[src/rtl/lsu_mem_port_if.sv]
// Bundles the pipeline request/response handshakes and the data_memory port of lsu_mem_port.
// The slave modport is the LSU's view; the master modport is the pipeline/memory environment.
interface lsu_mem_port_if;
    logic        req_valid;
    logic        req_ready;
    logic        req_we;
    logic [31:0] req_addr;
    logic [31:0] req_wdata;
    logic [2:0]  req_funct3;

    logic        resp_valid;
    logic        resp_ready;
    logic [31:0] resp_rdata;
    logic        resp_err;

    logic [31:0] data_addr;
    logic [31:0] w_data_mem;
    logic        r_en_mem;
    logic        w_en_mem;
    logic [1:0]  byte_sel;
    logic [31:0] r_data_mem;

    modport slave (
        input  req_valid, req_we, req_addr, req_wdata, req_funct3,
        input  resp_ready, r_data_mem,
        output req_ready, resp_valid, resp_rdata, resp_err,
        output data_addr, w_data_mem, r_en_mem, w_en_mem, byte_sel
    );

    modport master (
        output req_valid, req_we, req_addr, req_wdata, req_funct3,
        output resp_ready, r_data_mem,
        input  req_ready, resp_valid, resp_rdata, resp_err,
        input  data_addr, w_data_mem, r_en_mem, w_en_mem, byte_sel
    );
endinterface

[src/rtl/lsu_mem_port.sv]
// Load/store initiator between the MEM stage and data_memory: one request at a time,
// single-cycle memory access, extended and registered load response, error rejection.
module lsu_mem_port #(
    parameter int DROM_SPACE = 1024
) (
    input  logic           clk,
    input  logic           rst,
    lsu_mem_port_if.slave  bus
);

    typedef enum logic [1:0] {
        IDLE   = 2'b00,
        ACCESS = 2'b01,
        RESP   = 2'b10
    } state_t;

    state_t      state;
    state_t      state_next;

    logic        we_q;
    logic [31:0] addr_q;
    logic [31:0] wdata_q;
    logic [2:0]  funct3_q;
    logic [31:0] rdata_q;
    logic        err_q;

    logic [2:0]  req_size;
    logic [32:0] req_end;
    logic        req_err;
    logic [31:0] load_data;

    // The end address is formed in 33 bits so a request wrapping past 2^32 is out of range.
    always_comb begin
        case (bus.req_funct3[1:0])
            2'b00:   req_size = 3'd1;
            2'b01:   req_size = 3'd2;
            default: req_size = 3'd4;
        endcase
        req_end = {1'b0, bus.req_addr} + {30'd0, req_size};
        req_err = (bus.req_funct3 == 3'b011)
                | (bus.req_funct3[2:1] == 2'b11)
                | (bus.req_we & bus.req_funct3[2])
                | ((bus.req_funct3[1:0] == 2'b01) & bus.req_addr[0])
                | ((bus.req_funct3[1:0] == 2'b10) & (bus.req_addr[1:0] != 2'b00))
                | (req_end > 33'(DROM_SPACE));
    end

    always_comb begin
        case (funct3_q)
            3'b000:  load_data = {{24{bus.r_data_mem[7]}}, bus.r_data_mem[7:0]};
            3'b100:  load_data = {24'd0, bus.r_data_mem[7:0]};
            3'b001:  load_data = {{16{bus.r_data_mem[15]}}, bus.r_data_mem[15:0]};
            3'b101:  load_data = {16'd0, bus.r_data_mem[15:0]};
            default: load_data = bus.r_data_mem;
        endcase
    end

    always_ff @(posedge clk or negedge rst) begin
        if (!rst) begin
            state <= IDLE;
        end else begin
            state <= state_next;
        end
    end

    // Memory-port outputs decode only from the state and the latched request.
    always_comb begin
        state_next     = state;
        bus.req_ready  = 1'b0;
        bus.resp_valid = 1'b0;
        bus.data_addr  = 32'd0;
        bus.w_data_mem = 32'd0;
        bus.r_en_mem   = 1'b0;
        bus.w_en_mem   = 1'b0;
        bus.byte_sel   = 2'b00;
        case (state)
            IDLE: begin
                bus.req_ready = 1'b1;
                if (bus.req_valid) begin
                    state_next = req_err ? RESP : ACCESS;
                end
            end
            ACCESS: begin
                bus.data_addr = addr_q;
                bus.byte_sel  = funct3_q[1:0];
                if (we_q) begin
                    bus.w_en_mem   = 1'b1;
                    bus.w_data_mem = wdata_q;
                end else begin
                    bus.r_en_mem = 1'b1;
                end
                state_next = RESP;
            end
            RESP: begin
                bus.resp_valid = 1'b1;
                if (bus.resp_ready) begin
                    state_next = IDLE;
                end
            end
            default: begin
                state_next = IDLE;
            end
        endcase
    end

    always_ff @(posedge clk or negedge rst) begin
        if (!rst) begin
            we_q     <= 1'b0;
            addr_q   <= 32'd0;
            wdata_q  <= 32'd0;
            funct3_q <= 3'd0;
            rdata_q  <= 32'd0;
            err_q    <= 1'b0;
        end else begin
            case (state)
                IDLE: begin
                    if (bus.req_valid) begin
                        we_q     <= bus.req_we;
                        addr_q   <= bus.req_addr;
                        wdata_q  <= bus.req_wdata;
                        funct3_q <= bus.req_funct3;
                        rdata_q  <= 32'd0;
                        err_q    <= req_err;
                    end
                end
                ACCESS: begin
                    rdata_q <= we_q ? 32'd0 : load_data;
                    err_q   <= 1'b0;
                end
                default: begin
                end
            endcase
        end
    end

    assign bus.resp_rdata = rdata_q;
    assign bus.resp_err   = err_q;

endmodule

[src/flat_wrapper.sv]
// flat-port wrapper written by rule: the top's interface ports become plain ports
module lsu_mem_port_flat 
#(
    parameter int DROM_SPACE = 1024
)
  (clk, rst, bus_req_valid, bus_req_we, bus_req_addr, bus_req_wdata, bus_req_funct3, bus_resp_ready, bus_r_data_mem, bus_req_ready, bus_resp_valid, bus_resp_rdata, bus_resp_err, bus_data_addr, bus_w_data_mem, bus_r_en_mem, bus_w_en_mem, bus_byte_sel);
  lsu_mem_port_if bus_i ();
  input  logic clk;
  input  logic rst;
  input wire logic [$bits(bus_i.req_valid)-1:0] bus_req_valid;
  input wire logic [$bits(bus_i.req_we)-1:0] bus_req_we;
  input wire logic [$bits(bus_i.req_addr)-1:0] bus_req_addr;
  input wire logic [$bits(bus_i.req_wdata)-1:0] bus_req_wdata;
  input wire logic [$bits(bus_i.req_funct3)-1:0] bus_req_funct3;
  input wire logic [$bits(bus_i.resp_ready)-1:0] bus_resp_ready;
  input wire logic [$bits(bus_i.r_data_mem)-1:0] bus_r_data_mem;
  output wire logic [$bits(bus_i.req_ready)-1:0] bus_req_ready;
  output wire logic [$bits(bus_i.resp_valid)-1:0] bus_resp_valid;
  output wire logic [$bits(bus_i.resp_rdata)-1:0] bus_resp_rdata;
  output wire logic [$bits(bus_i.resp_err)-1:0] bus_resp_err;
  output wire logic [$bits(bus_i.data_addr)-1:0] bus_data_addr;
  output wire logic [$bits(bus_i.w_data_mem)-1:0] bus_w_data_mem;
  output wire logic [$bits(bus_i.r_en_mem)-1:0] bus_r_en_mem;
  output wire logic [$bits(bus_i.w_en_mem)-1:0] bus_w_en_mem;
  output wire logic [$bits(bus_i.byte_sel)-1:0] bus_byte_sel;
  assign bus_i.req_valid = bus_req_valid;
  assign bus_i.req_we = bus_req_we;
  assign bus_i.req_addr = bus_req_addr;
  assign bus_i.req_wdata = bus_req_wdata;
  assign bus_i.req_funct3 = bus_req_funct3;
  assign bus_i.resp_ready = bus_resp_ready;
  assign bus_i.r_data_mem = bus_r_data_mem;
  assign bus_req_ready = bus_i.req_ready;
  assign bus_resp_valid = bus_i.resp_valid;
  assign bus_resp_rdata = bus_i.resp_rdata;
  assign bus_resp_err = bus_i.resp_err;
  assign bus_data_addr = bus_i.data_addr;
  assign bus_w_data_mem = bus_i.w_data_mem;
  assign bus_r_en_mem = bus_i.r_en_mem;
  assign bus_w_en_mem = bus_i.w_en_mem;
  assign bus_byte_sel = bus_i.byte_sel;
  lsu_mem_port #(.DROM_SPACE(DROM_SPACE)) u_core (.clk(clk), .rst(rst), .bus(bus_i));
endmodule
[config.mk]
export PLATFORM = ihp-sg13g2
export DESIGN_NAME = lsu_mem_port_flat
export DESIGN_NICKNAME = d
export VERILOG_FILES = /design/src/rtl/lsu_mem_port_if.sv /design/src/rtl/lsu_mem_port.sv /design/src/flat_wrapper.sv
export SDC_FILE = /design/constraint.sdc
export NUM_CORES = 1
export LEC_CHECK = 0
export ABC_AREA = 1
export BUFFER_PORTS_ARGS = -buffer_cell sg13g2_buf_2
export CAP_MARGIN = 15
export CORE_ASPECT_RATIO = 0.9
export CORE_MARGIN = 18
export CORE_UTILIZATION = 56
export CTS_BUF_LIST = sg13g2_buf_4 sg13g2_buf_8
export CTS_CLUSTER_SIZE = 7
export DETAILED_ROUTE_END_ITERATION = 16
export PLACE_DENSITY = 0.89
export SETUP_SLACK_MARGIN = 0.5
export SLEW_MARGIN = 10
export SYNTH_ARGS = -nofsm -noshare
export SYNTH_HDL_FRONTEND = slang
export SYNTH_SLANG_ARGS = --single-unit
[constraint.sdc]
create_clock -name clk -period 3.15 [get_ports clk]
set_input_delay 0.1575 -clock clk [delete_from_list [all_inputs] [get_ports clk]]
set_output_delay 0.1575 -clock clk [all_outputs]
set_load 0.01 [all_outputs]
==> results of run 1 <==
## power by group through the flow
stage / sequential [mW] / combinational [mW] / clock [mW]
global placement: 2.07 / 0.371 / 0
CTS: 2.06 / 0.397 / 0.729
finish: 2.06 / 0.411 / 0.716
floorplan: 2.05 / 0.275 / 0
detailed placement: 2.08 / 0.389 / 0
global route: 2.08 / 0.446 / 0.777
## routing by layer
layer	wire, um	global-route usage (%)
Metal5	0	0
Metal3	9400	16.0
Metal4	1320	0.426
Metal2	12400	29.6
## what timing repair did
action	4_1_cts	5_1_grt
hold buffers	7	14
setup buffers	0	0
endpoints found under the hold margin	7	14
## worst max-delay path, cell delays in order (launching register included)
cell      delay, ps
dfrbpq_1        190
inv_1            70
nor2_1           50
inv_1            40
buf_1           170
buf_1           190
buf_1           180
buf_1           190
nor2b_1          60
buf_2            90
## through the flow
step / power, mW / hold slack [ps] / worst slack (ps) / area, sq um / std cells
2_1_floorplan: 2.33 / 255 / 1890 / 9270 / 567
3_3_place_gp: 2.44 / 278 / 1700 / 11300 / 799
3_5_place_dp: 2.47 / 282 / 1610 / 11300 / 799
4_1_cts: 3.19 / 0.816 / 1410 / 11800 / 832
5_1_grt: 3.30 / 0.619 / 1290 / 12000 / 846
6_report: 3.19 / 20.6 / 1420 / 12000 / 846
## worst min-delay path by stage
stage	startpoint	slack, ps	depth (start not counted)	endpoint
floorplan	rst	250	0	u_core.addr_q[0]
global placement	u_core.addr_q[16]	280	2	u_core.addr_q[16]
detailed placement	u_core.addr_q[31]	280	2	u_core.addr_q[31]
CTS	bus_req_wdata[25]	0.8	2	u_core.wdata_q[25]
global route	rst	0.6	1	u_core.addr_q[30]
finish	rst	20	1	u_core.addr_q[30]
## registers in the layout (all words and copies together) (netlist names)
| name | cells |
|---|---|
| u_core.addr_q | 32 |
| u_core.bus.resp_err | 1 |
| u_core.bus.resp_rdata | 32 |
| u_core.funct3_q | 3 |
| u_core.state | 2 |
| u_core.wdata_q | 32 |
| u_core.we_q | 1 |
## area by class of cell
| cell class | instances | area (sq um) |
|---|---|---|
| Clock inverter | 9 | 49.0 |
| Fill cell | 708 | 4330 |
| Multi-Input combinational cell | 349 | 3470 |
| Timing Repair Buffer | 280 | 2600 |
| Clock buffer | 17 | 392 |
| Inverter | 88 | 486 |
| Sequential cell | 103 | 5050 |
## kinds of logic after synthesis
| family | share of synthesized area [%] |
|---|---|
| AND/OR/NAND/NOR | 19.5 |
| XOR/XNOR | 0.157 |
| buffers and inverters | 8.14 |
| multiplexers | 9.00 |
| flip-flops | 54.4 |
| AO/OA/AOI/OAI | 8.73 |
## placed cells by master (no fill, tap or decap), drive strengths merged
cell         instances
buf                276
dfrbpq             103
inv                 97
nand2               92
o21ai               81
nor2b               72
mux2                46
nor2                26
dlygate4sd3         21
nand3               11
a21oi                5
nor3                 5
nand2b               4
nand4                3
nor4                 1
a22oi                1
xnor2                1
a21o                 1
==> results.md, run 1 <==
* Outcome: complete, but fails checks
* Failing checks: max-fanout violations
* Worst Setup SP: u_core.state[0]
* Initial Utilization at 56.6%
* P_int at 2.63 mW
* Crit Path Class: flop to primary output
* Seq cells post-synth at 103
* Final core utilization at 73.5%
* Worst EP arrival at 1580 ps
* Clock buffer depth at 2
* Clock transition at path regs at 40 ps
* Final Max Tran Viols at 0
* Root Buffer: buf_4
* Clk_skew at 7.76 ps
* CTS resizes at 0
* # nets final at 943
* Initial antenna violation count at 0
* CP max FO at 8
* Tap Cells at 0
* Core Region at 16,400 sq um
* Final Hold Viols at 0
* Total CTS buffers at 17
* GR Util All Layers at 11.1%
* Die outline height at 158 um
* Area leader, netlist: dfrbpq_1
* RSZ-0062 raised after global routing: no
* DRT Wirelength at 23.2 mm
* Initial drt markers at 267
* Pins over their fanout limit at 1
* Post-Syn Area at 9270 sq um
* RR Endpoint: u_core.addr_q[18]
* Worst Tran Pin Value at 346 ps
* FMAX at 577 MHz
* Clk Latency, worst-skew pair at 340 ps
* Top cells by area, synth: dfrbpq_1, mux2_1, o21ai_1
* Routability Congestion at 0.547
* First-pass GRT wire length at 33.9 mm
* Period utilization at 55.0%
* Setup TNS at 0 ps
* H-tree Lvls at 4
* Vias in the first global route at 4,889
* CP required at 2990 ps
* Share of layout cells above drive strength 1 at 29.1%
* Sequential area share after synthesis at 54.4%
* CTS Sinks at 103
* Top_reg_cell synth: dfrbpq_1
* Most frequent cells after synthesis: dfrbpq_1, inv_1, nand2_1, o21ai_1, nor2b_1
* Clk pwr share at 22.4%
* Peak VDD IR at 1.91 mV
* IO Pins at 207
* Syn nets at 671
* Vias per cell at 5.83
* Avg WL per Cell at 27.4 um
* Final-report setup violation count at 0
* Reg2reg path depth at 8
* FP Rows at 32
* Leakage at 365 nW
* Syn avg cell area at 16.4 sq um
* CP endpoint kind: primary output
* Antenna Cells at 0
* Logic pwr share at 12.9%
* Mapped Cells at 567
* Critical R2R Launch: u_core.state[1]
* Grt total ovfl at 0
* First-pass detailed-route iteration total at 4
* Detailed placement HPWL at 18.2 mm
* Max Cap Viol at 0
* Synth unique cells at 28
* Port bufs at 206
* DRC at 0
* Total number of yosys warnings at 1
* Switching pwr at 0.561 mW
* Most frequent cell after synthesis: dfrbpq_1
* Die ar. at 27,100 sq um
* Total number of vias at 4,928
* Die X at 172 um
* Tmin final at 1730 ps
* Largest net degree at the start of global routing at 17
* CTS tree: done
* Crit path to: bus_data_addr[25]
* Area grow syn2layout at 29.9%
* DRT antenna net count at 0
* Hold/Removal Path Class: input port to asynchronous set/reset pin
* Sequential share of power at 64.7%
* Power Dens Cells at 265 nW/um^2
* Yosys top cell area share at 54.4%
* Relative slew slack at 86.2%
* Flop2flop setup slack at 1760 ps
* Crit path launch type: flop
* Sw Share at 17.6%
No activity file was read; power rests on OpenSTA's default activity.
==> run 2, diff against run 1 <==
--- a/config.mk
+++ b/config.mk
@@ -10,11 +10,11 @@
 export CAP_MARGIN = 15
 export CORE_ASPECT_RATIO = 0.9
 export CORE_MARGIN = 18
-export CORE_UTILIZATION = 56
+export CORE_UTILIZATION = 47
 export CTS_BUF_LIST = sg13g2_buf_4 sg13g2_buf_8
 export CTS_CLUSTER_SIZE = 7
 export DETAILED_ROUTE_END_ITERATION = 16
-export PLACE_DENSITY = 0.89
+export PLACE_DENSITY = 0.8
 export SETUP_SLACK_MARGIN = 0.5
 export SLEW_MARGIN = 10
 export SYNTH_ARGS = -nofsm -noshare
==> constraint.sdc (replaced) <==
create_clock -name clk -period 1.54 [get_ports clk]
set_input_delay 0.077 -clock clk [delete_from_list [all_inputs] [get_ports clk]]
set_output_delay 0.077 -clock clk [all_outputs]
set_load 0.01 [all_outputs]
==> results.md, run 2 (same netlist as run 1, synthesis figures left out) <==
* Outcome: complete, but fails checks (unchanged)
* Failing checks: max-fanout violations (unchanged)
* Metal3 wire len at 8.93 mm (was 9.40 mm)
* # nets final at 960 (was 943)
* Clock buffer depth at 2 (unchanged)
* CTS tree: done (unchanged)
* Crit path to: bus_w_data_mem[14] (was bus_data_addr[25])
* First-pass detailed-route iteration total at 4 (unchanged)
* Detailed placement HPWL at 18.0 mm (was 18.2 mm)
* Total CTS buffers at 17 (unchanged)
* Core Region at 19,500 sq um (was 16,400 sq um)
* Most frequent cells in the layout: buf_2, dfrbpq_1, inv_1 (unchanged)
* Crit path launch type: flop (unchanged)
* Period utilization at 71.6%
* Pins over their fanout limit at 1 (unchanged)
* Vias per cell at 5.50 (was 5.83)
* Worst Setup SP: u_core.state[0] (unchanged)
* Total number of vias at 4,743 (was 4,928)
* Commonest non-fill, non-tap cell in the layout: buf_2 (unchanged)
* Initial antenna violation count at 0 (unchanged)
* Leakage at 522 nW (was 365 nW)
* Share of layout cells above drive strength 1 at 38.2% (was 29.1%)
* Clk_skew at 3.47 ps (was 7.76 ps)
* CP required at 1460 ps (was 2990 ps)
* Crit path buffers/inverters at 4 (was 7)
* Worst Tran Pin Value at 250 ps (was 346 ps)
* Tmin final at 1100 ps
* H-tree Lvls at 4 (unchanged)
* WHS Path Cells at 3
* Relative slew slack at 90.0% (was 86.2%)
* Die ar. at 31,100 sq um (was 27,100 sq um)
* DRC at 0 (unchanged)
* Worst path cell trace: inv_4 -> nor2_2 -> nand2_2 -> buf_8 -> buf_8 -> nor2b_1 -> buf_2 (was inv_1 -> nor2_1 -> inv_1 -> buf_1 -> buf_1 -> buf_1 -> buf_1 -> nor2b_1 -> buf_2)
* Area grow syn2layout at 37.9% (was 29.9%)
* Routability Congestion at 0.542 (was 0.547)
* CP endpoint kind: primary output (unchanged)
* IO Pins at 207 (unchanged)
* RSZ-0062 raised after global routing: yes (was no)
* Avg WL per Cell at 26.5 um (was 27.4 um)
* FP Rows at 35 (was 32)
* Worst EP arrival at 1030 ps (was 1580 ps)
* Clock transition at path regs at 30 ps (was 40 ps)
* CP max FO at 8 (unchanged)
* DRT antenna net count at 0 (unchanged)
* Port bufs at 206 (unchanged)
* Non-filler cells, final at 863 (was 846)
* Largest delay share family, worst path: buffers and inverters (unchanged)
* Peak VDD IR at 5.99 mV (was 1.91 mV)
* Setup TNS at 0 ps (unchanged)
* Critical R2R Launch: u_core.state[0] (was u_core.state[1])
* Final Hold Viols at 0 (unchanged)
* DR WL Metal4 at 714 um (was 1.32 mm)
* Hold/Removal Path Class: input port to flop (was input port to asynchronous set/reset pin)
* Cell mode on critical path: buf_8 (was buf_1)
* CP Depth at 7 (was 9)
* Die outline height at 169 um (was 158 um)
* Placed cell areas at 11,300 sq um (about the same)
* FMAX at 907 MHz
* CP max stage delay at 210 ps (was 190 ps)
* DRT Wirelength at 22.9 mm (was 23.2 mm)
* Reg2reg path depth at 6 (was 8)
* Metal2 WL at 13.3 mm (was 12.4 mm)
* CP max-delay cell: dfrbpq_2 (was dfrbpq_1)
* First-pass GRT wire length at 33.8 mm (was 33.9 mm)
* Final Max Tran Viols at 0 (unchanged)
* Grt total ovfl at 0 (unchanged)
* Power Dens Cells at 518 nW/um^2 (was 265 nW/um^2)
* CTS Sinks at 103 (unchanged)
* Initial drt markers at 188 (was 267)
* Clk Latency, worst-skew pair at 230 ps (was 340 ps)
* Vias in the first global route at 4,784 (was 4,889)
* Flop2flop setup slack at 490 ps (was 1760 ps)
* Die X at 184 um (was 172 um)
* Dpl cells at 809 (was 799)
* Fin area at 12,800 sq um (was 12,000 sq um)
* Max Cap Viol at 0 (unchanged)
* Crit Path Class: flop to primary output (unchanged)
* Final-report setup violation count at 0 (unchanged)
* Root Buffer: buf_8 (was buf_4)
* Initial Utilization at 47.6% (was 56.6%)
* Antenna Cells at 0 (unchanged)
* GR Util All Layers at 9.51% (was 11.1%)
* RR Endpoint: u_core.addr_q[11] (was u_core.addr_q[18])
* Largest net degree at the start of global routing at 17 (unchanged)
* Tap Cells at 0 (unchanged)
==> run 2: how the worst min path moves through the flow <==
| stage | to | from | slack [ps] |
|---|---|---|---|
| floorplan | u_core.addr_q[0] | rst | 170 |
| global placement | u_core.bus.resp_rdata[4] | bus_r_data_mem[4] | 240 |
| detailed placement | u_core.bus.resp_rdata[4] | bus_r_data_mem[4] | 250 |
| CTS | u_core.bus.resp_rdata[4] | bus_r_data_mem[4] | 0.6 |
| global route | u_core.bus.resp_rdata[4] | bus_r_data_mem[4] | 4 |
| finish | u_core.bus.resp_rdata[4] | bus_r_data_mem[4] | 20 |
==> run 2: final cells by class <==
type / count / area, sq um
fillers: 942 / 6710
flip-flops and latches: 103 / 5050
multi-input cells: 349 / 3630
repair buffers: 297 / 3170
inverters: 88 / 495
clock buffers: 17 / 401
clock inverters: 9 / 49.0
==> run 2: through the flow <==
step                      setup slack (ps)  hold WS [ps]  utilization, %  power, mW
after global placement                 172           242            58.2       5.01
after detailed placement              50.9           250            58.2       5.05
after floorplan                        358           174               -       4.77
after global routing                   360          3.94            65.6       6.86
final                                  437          15.6            65.6       6.63
after CTS                              450         0.601            63.2       6.58
==> run 2: timing repair <==
action / in CTS / in global routing
setup buffers: 15 / 12
hold buffers: 0 / 1
endpoints found under the setup margin: 133 / 144
hold endpoints to repair: 0 / 1
resized for setup: 60 / 54
pin swaps: 12 / 15
==> run 2: where the power goes <==
part	total [mW]	internal, mW	switching, mW
registers	4.23	4.09	0.144
logic	0.901	0.564	0.337
clock network	1.49	0.823	0.671
total	6.63	5.48	1.15
==> run 2: worst min-delay path, delay by kind of cell <==
| kind | cells | cell delay, ps |
|---|---|---|
| AND/OR/NAND/NOR | 1 | 40 |
| buffers and inverters | 1 | 60 |
| AO/OA/AOI/OAI | 1 | 40 |
==> run 2: metal layers <==
layer   part of all wire [%]  vias to the layer above  GRT usage [%]
Metal5                     0                        -              0
Metal4                   3.1                        0          0.145
Metal3                    39                       96           13.3
Metal2                    58                     2190           26.1
Metal1                     -                     2457              -
==> run 3, diff against run 2 <==
==> constraint.sdc (replaced) <==
create_clock -name clk -period 0.99 [get_ports clk]
set_input_delay 0.0495 -clock clk [delete_from_list [all_inputs] [get_ports clk]]
set_output_delay 0.0495 -clock clk [all_outputs]
set_load 0.01 [all_outputs]
==> results.md, run 3 (same netlist as run 1, synthesis figures left out) <==
* Worst Tran Pin Value at 206 ps (was 250 ps)
* # nets final at 1,056 (was 960)
* Initial drt markers at 411 (was 188)
* CTS Sinks at 103 (unchanged)
* Power Dens Cells at 725 nW/um^2 (was 518 nW/um^2)
* Detailed placement HPWL at 18.7 mm (was 18.0 mm)
* Fin area at 15,100 sq um (was 12,800 sq um)
* Pins over their fanout limit at 1 (unchanged)
* Tap Cells at 0 (unchanged)
* Die ar. at 31,100 sq um (unchanged)
* Share of layout cells above drive strength 1 at 45.7% (was 38.2%)
* Initial antenna violation count at 0 (unchanged)
* Port bufs at 206 (unchanged)
* Final core utilization at 77.3% (was 65.6%)
* Die outline height at 169 um (unchanged)
* Die X at 184 um (unchanged)
* Crit path buffers/inverters at 2 (was 4)
* CP max-delay cell: nand3_1 (was dfrbpq_2)
* Final-report setup violation count at 90 (was 0)
* Final Hold Viols at 0 (unchanged)
* DRT antenna net count at 0 (unchanged)
* CP max FO at 5 (was 8)
* Outcome: complete, but fails checks (unchanged)
* Clock transition at path regs at 30 ps (about the same)
* Core Region at 19,500 sq um (unchanged)
* Avg WL per Cell at 27.2 um (was 26.5 um)
* Routability Congestion at 0.558 (was 0.542)
* CP endpoint kind: flop (was primary output)
* Area grow syn2layout at 62.6% (was 37.9%)
* H-tree Lvls at 4 (unchanged)
* Worst path cell trace: buf_2 -> nor2_1 -> nor2b_1 -> nor2b_2 -> nor2_2 -> nand3_1 -> buf_2 -> nor2b_2 -> nand3_1 -> nand2_1 -> nand2_2 -> nor2b_2 -> nand4_1 -> nand2_1 -> nand2_1 (was inv_4 -> nor2_2 -> nand2_2 -> buf_8 -> buf_8 -> nor2b_1 -> buf_2)
* Worst setup margin at -130 ps (was 437 ps)
* Hold/Removal Path Class: input port to flop (unchanged)
* CTS tree: done (unchanged)
* Most frequent cells in the layout: buf_2, buf_1, inv_1 (was buf_2, dfrbpq_1, inv_1)
* FP Rows at 35 (unchanged)
* Placed cell areas at 12,300 sq um (was 11,300 sq um)
* GR Util All Layers at 10.5% (was 9.51%)
* CP required at 1100 ps (was 1460 ps)
* Largest delay share family, worst path: simple AND/OR/NAND/NOR gates (was buffers and inverters)
* Tmin final at 1120 ps
* Vias per cell at 5.53 (was 5.50)
* Setup TNS at -4780 ps (was 0 ps)
* Total CTS buffers at 17 (unchanged)
* Commonest non-fill, non-tap cell in the layout: buf_2 (unchanged)
* Max Cap Viol at 0 (unchanged)
* RSZ-0062 raised after global routing: yes (unchanged)
* Grt total ovfl at 0 (unchanged)
* Period utilization at 113%
* Leakage at 451 nW (was 522 nW)
* Initial Utilization at 47.6% (unchanged)
* Total number of vias at 5,300 (was 4,743)
* Failing checks: max-fanout violations, negative setup slack (was max-fanout violations)
* FMAX at 893 MHz
* Clk Latency, worst-skew pair at 230 ps (about the same)
* First-pass detailed-route iteration total at 5 (was 4)
* DRC at 0 (unchanged)
* Relative slew slack at 91.8% (was 90.0%)
* Root Buffer: buf_8 (unchanged)
* CP max stage delay at 130 ps (was 210 ps)
* Crit Path Class: input port to flop (was flop to primary output)
* Clock buffer depth at 2 (unchanged)
* Final Max Tran Viols at 0 (unchanged)
* Fillers at 722 (was 942)
* Crit path launch type: input port (was flop)
* Pwr Total at 10.9 mW (was 6.63 mW)
* IO Pins at 207 (unchanged)
* Vias in the first global route at 5,373 (was 4,784)
* Largest net degree at the start of global routing at 17 (unchanged)
* First-pass GRT wire length at 37.1 mm (was 33.8 mm)
* Clk_skew at 4.69 ps (was 3.47 ps)
* Antenna Cells at 0 (unchanged)
* DRT Wirelength at 26.1 mm (was 22.9 mm)
* Worst EP arrival at 1230 ps (was 1030 ps)
* Peak VDD IR at 9.88 mV (was 5.99 mV)
[run 3: cell count changes in the layout (fill, tap and decap cells not counted), moves of 24 or more]
cell	change
buf_8	+24
buf_1	+51
nor2b_2	+37
buf_16	+24
nor2b_1	-37
[run 3: power by group]
group / switching, mW / total [mW] / internal (mW)
combinational: 0.647 / 1.98 / 1.33
clock: 1.07 / 2.35 / 1.28
sequential: 0.239 / 6.61 / 6.37
total: 1.95 / 10.9 / 8.98
[run 3: per-stage QoR]
stage                     setup WS [ps]  hold slack [ps]  cells
after floorplan                    -164              142    567
final                              -130             17.2    959
after detailed placement           -303              220    869
after global routing               -223            0.314    959
after CTS                         -91.5            0.637    949
after global placement             -207              213    869
[run 3: layer usage]
layer / wire (um) / vias to the layer above / global-route usage [%]
Metal3: 10300 / 199 / 15.3
Metal1: - / 2647 / -
Metal2: 14600 / 2450 / 28.0
Metal5: 24 / - / 0
Metal4: 1110 / 4 / 0
[run 3: worst paths after layout]
check	from	end	slack, ps	cells past startpoint
hold reg to reg	u_core.addr_q[14]	u_core.addr_q[14]	300	2
hold / removal	bus_req_wdata[23]	u_core.wdata_q[23]	20	2
min in group asynchronous	rst	u_core.addr_q[17]	130	1
setup / recovery	bus_req_addr[0]	u_core.state[1]	-130	15
max in group asynchronous	rst	u_core.wdata_q[3]	530	3
setup reg to reg	u_core.state[0]	u_core.bus.resp_rdata[27]	-120	10
[run 3: timing repair]
item | in CTS | in global routing
gates cloned | 0 | 0
hold buffers | 7 | 3
hold endpoints to repair | 7 | 3
setup buffers | 47 | 7
gates resized for setup | 117 | 63
pin swaps | 10 | 17
endpoints found under the setup margin | 224 | 211
[run 3: area by class of cell]
class                           count  area [sq um]  share of cell area (%)
Clock buffer                       17           401                    2.66
Clock inverter                      9          49.0                   0.325
Inverter                           88           503                    3.33
Multi-Input combinational cell    349          3830                    25.4
Sequential cell                   103          5070                    33.7
Timing Repair Buffer              393          5220                    34.6
[run 3: worst register-to-register path, stage delays in order, from the launching register on]
cell and delay, ps:
dfrbpq_2 210, inv_4 30, nor2_2 70, buf_2 100, inv_4 40, nor2_2 110, buf_2 120, buf_8 90
buf_16 80, o21ai_1 60, o21ai_1 70
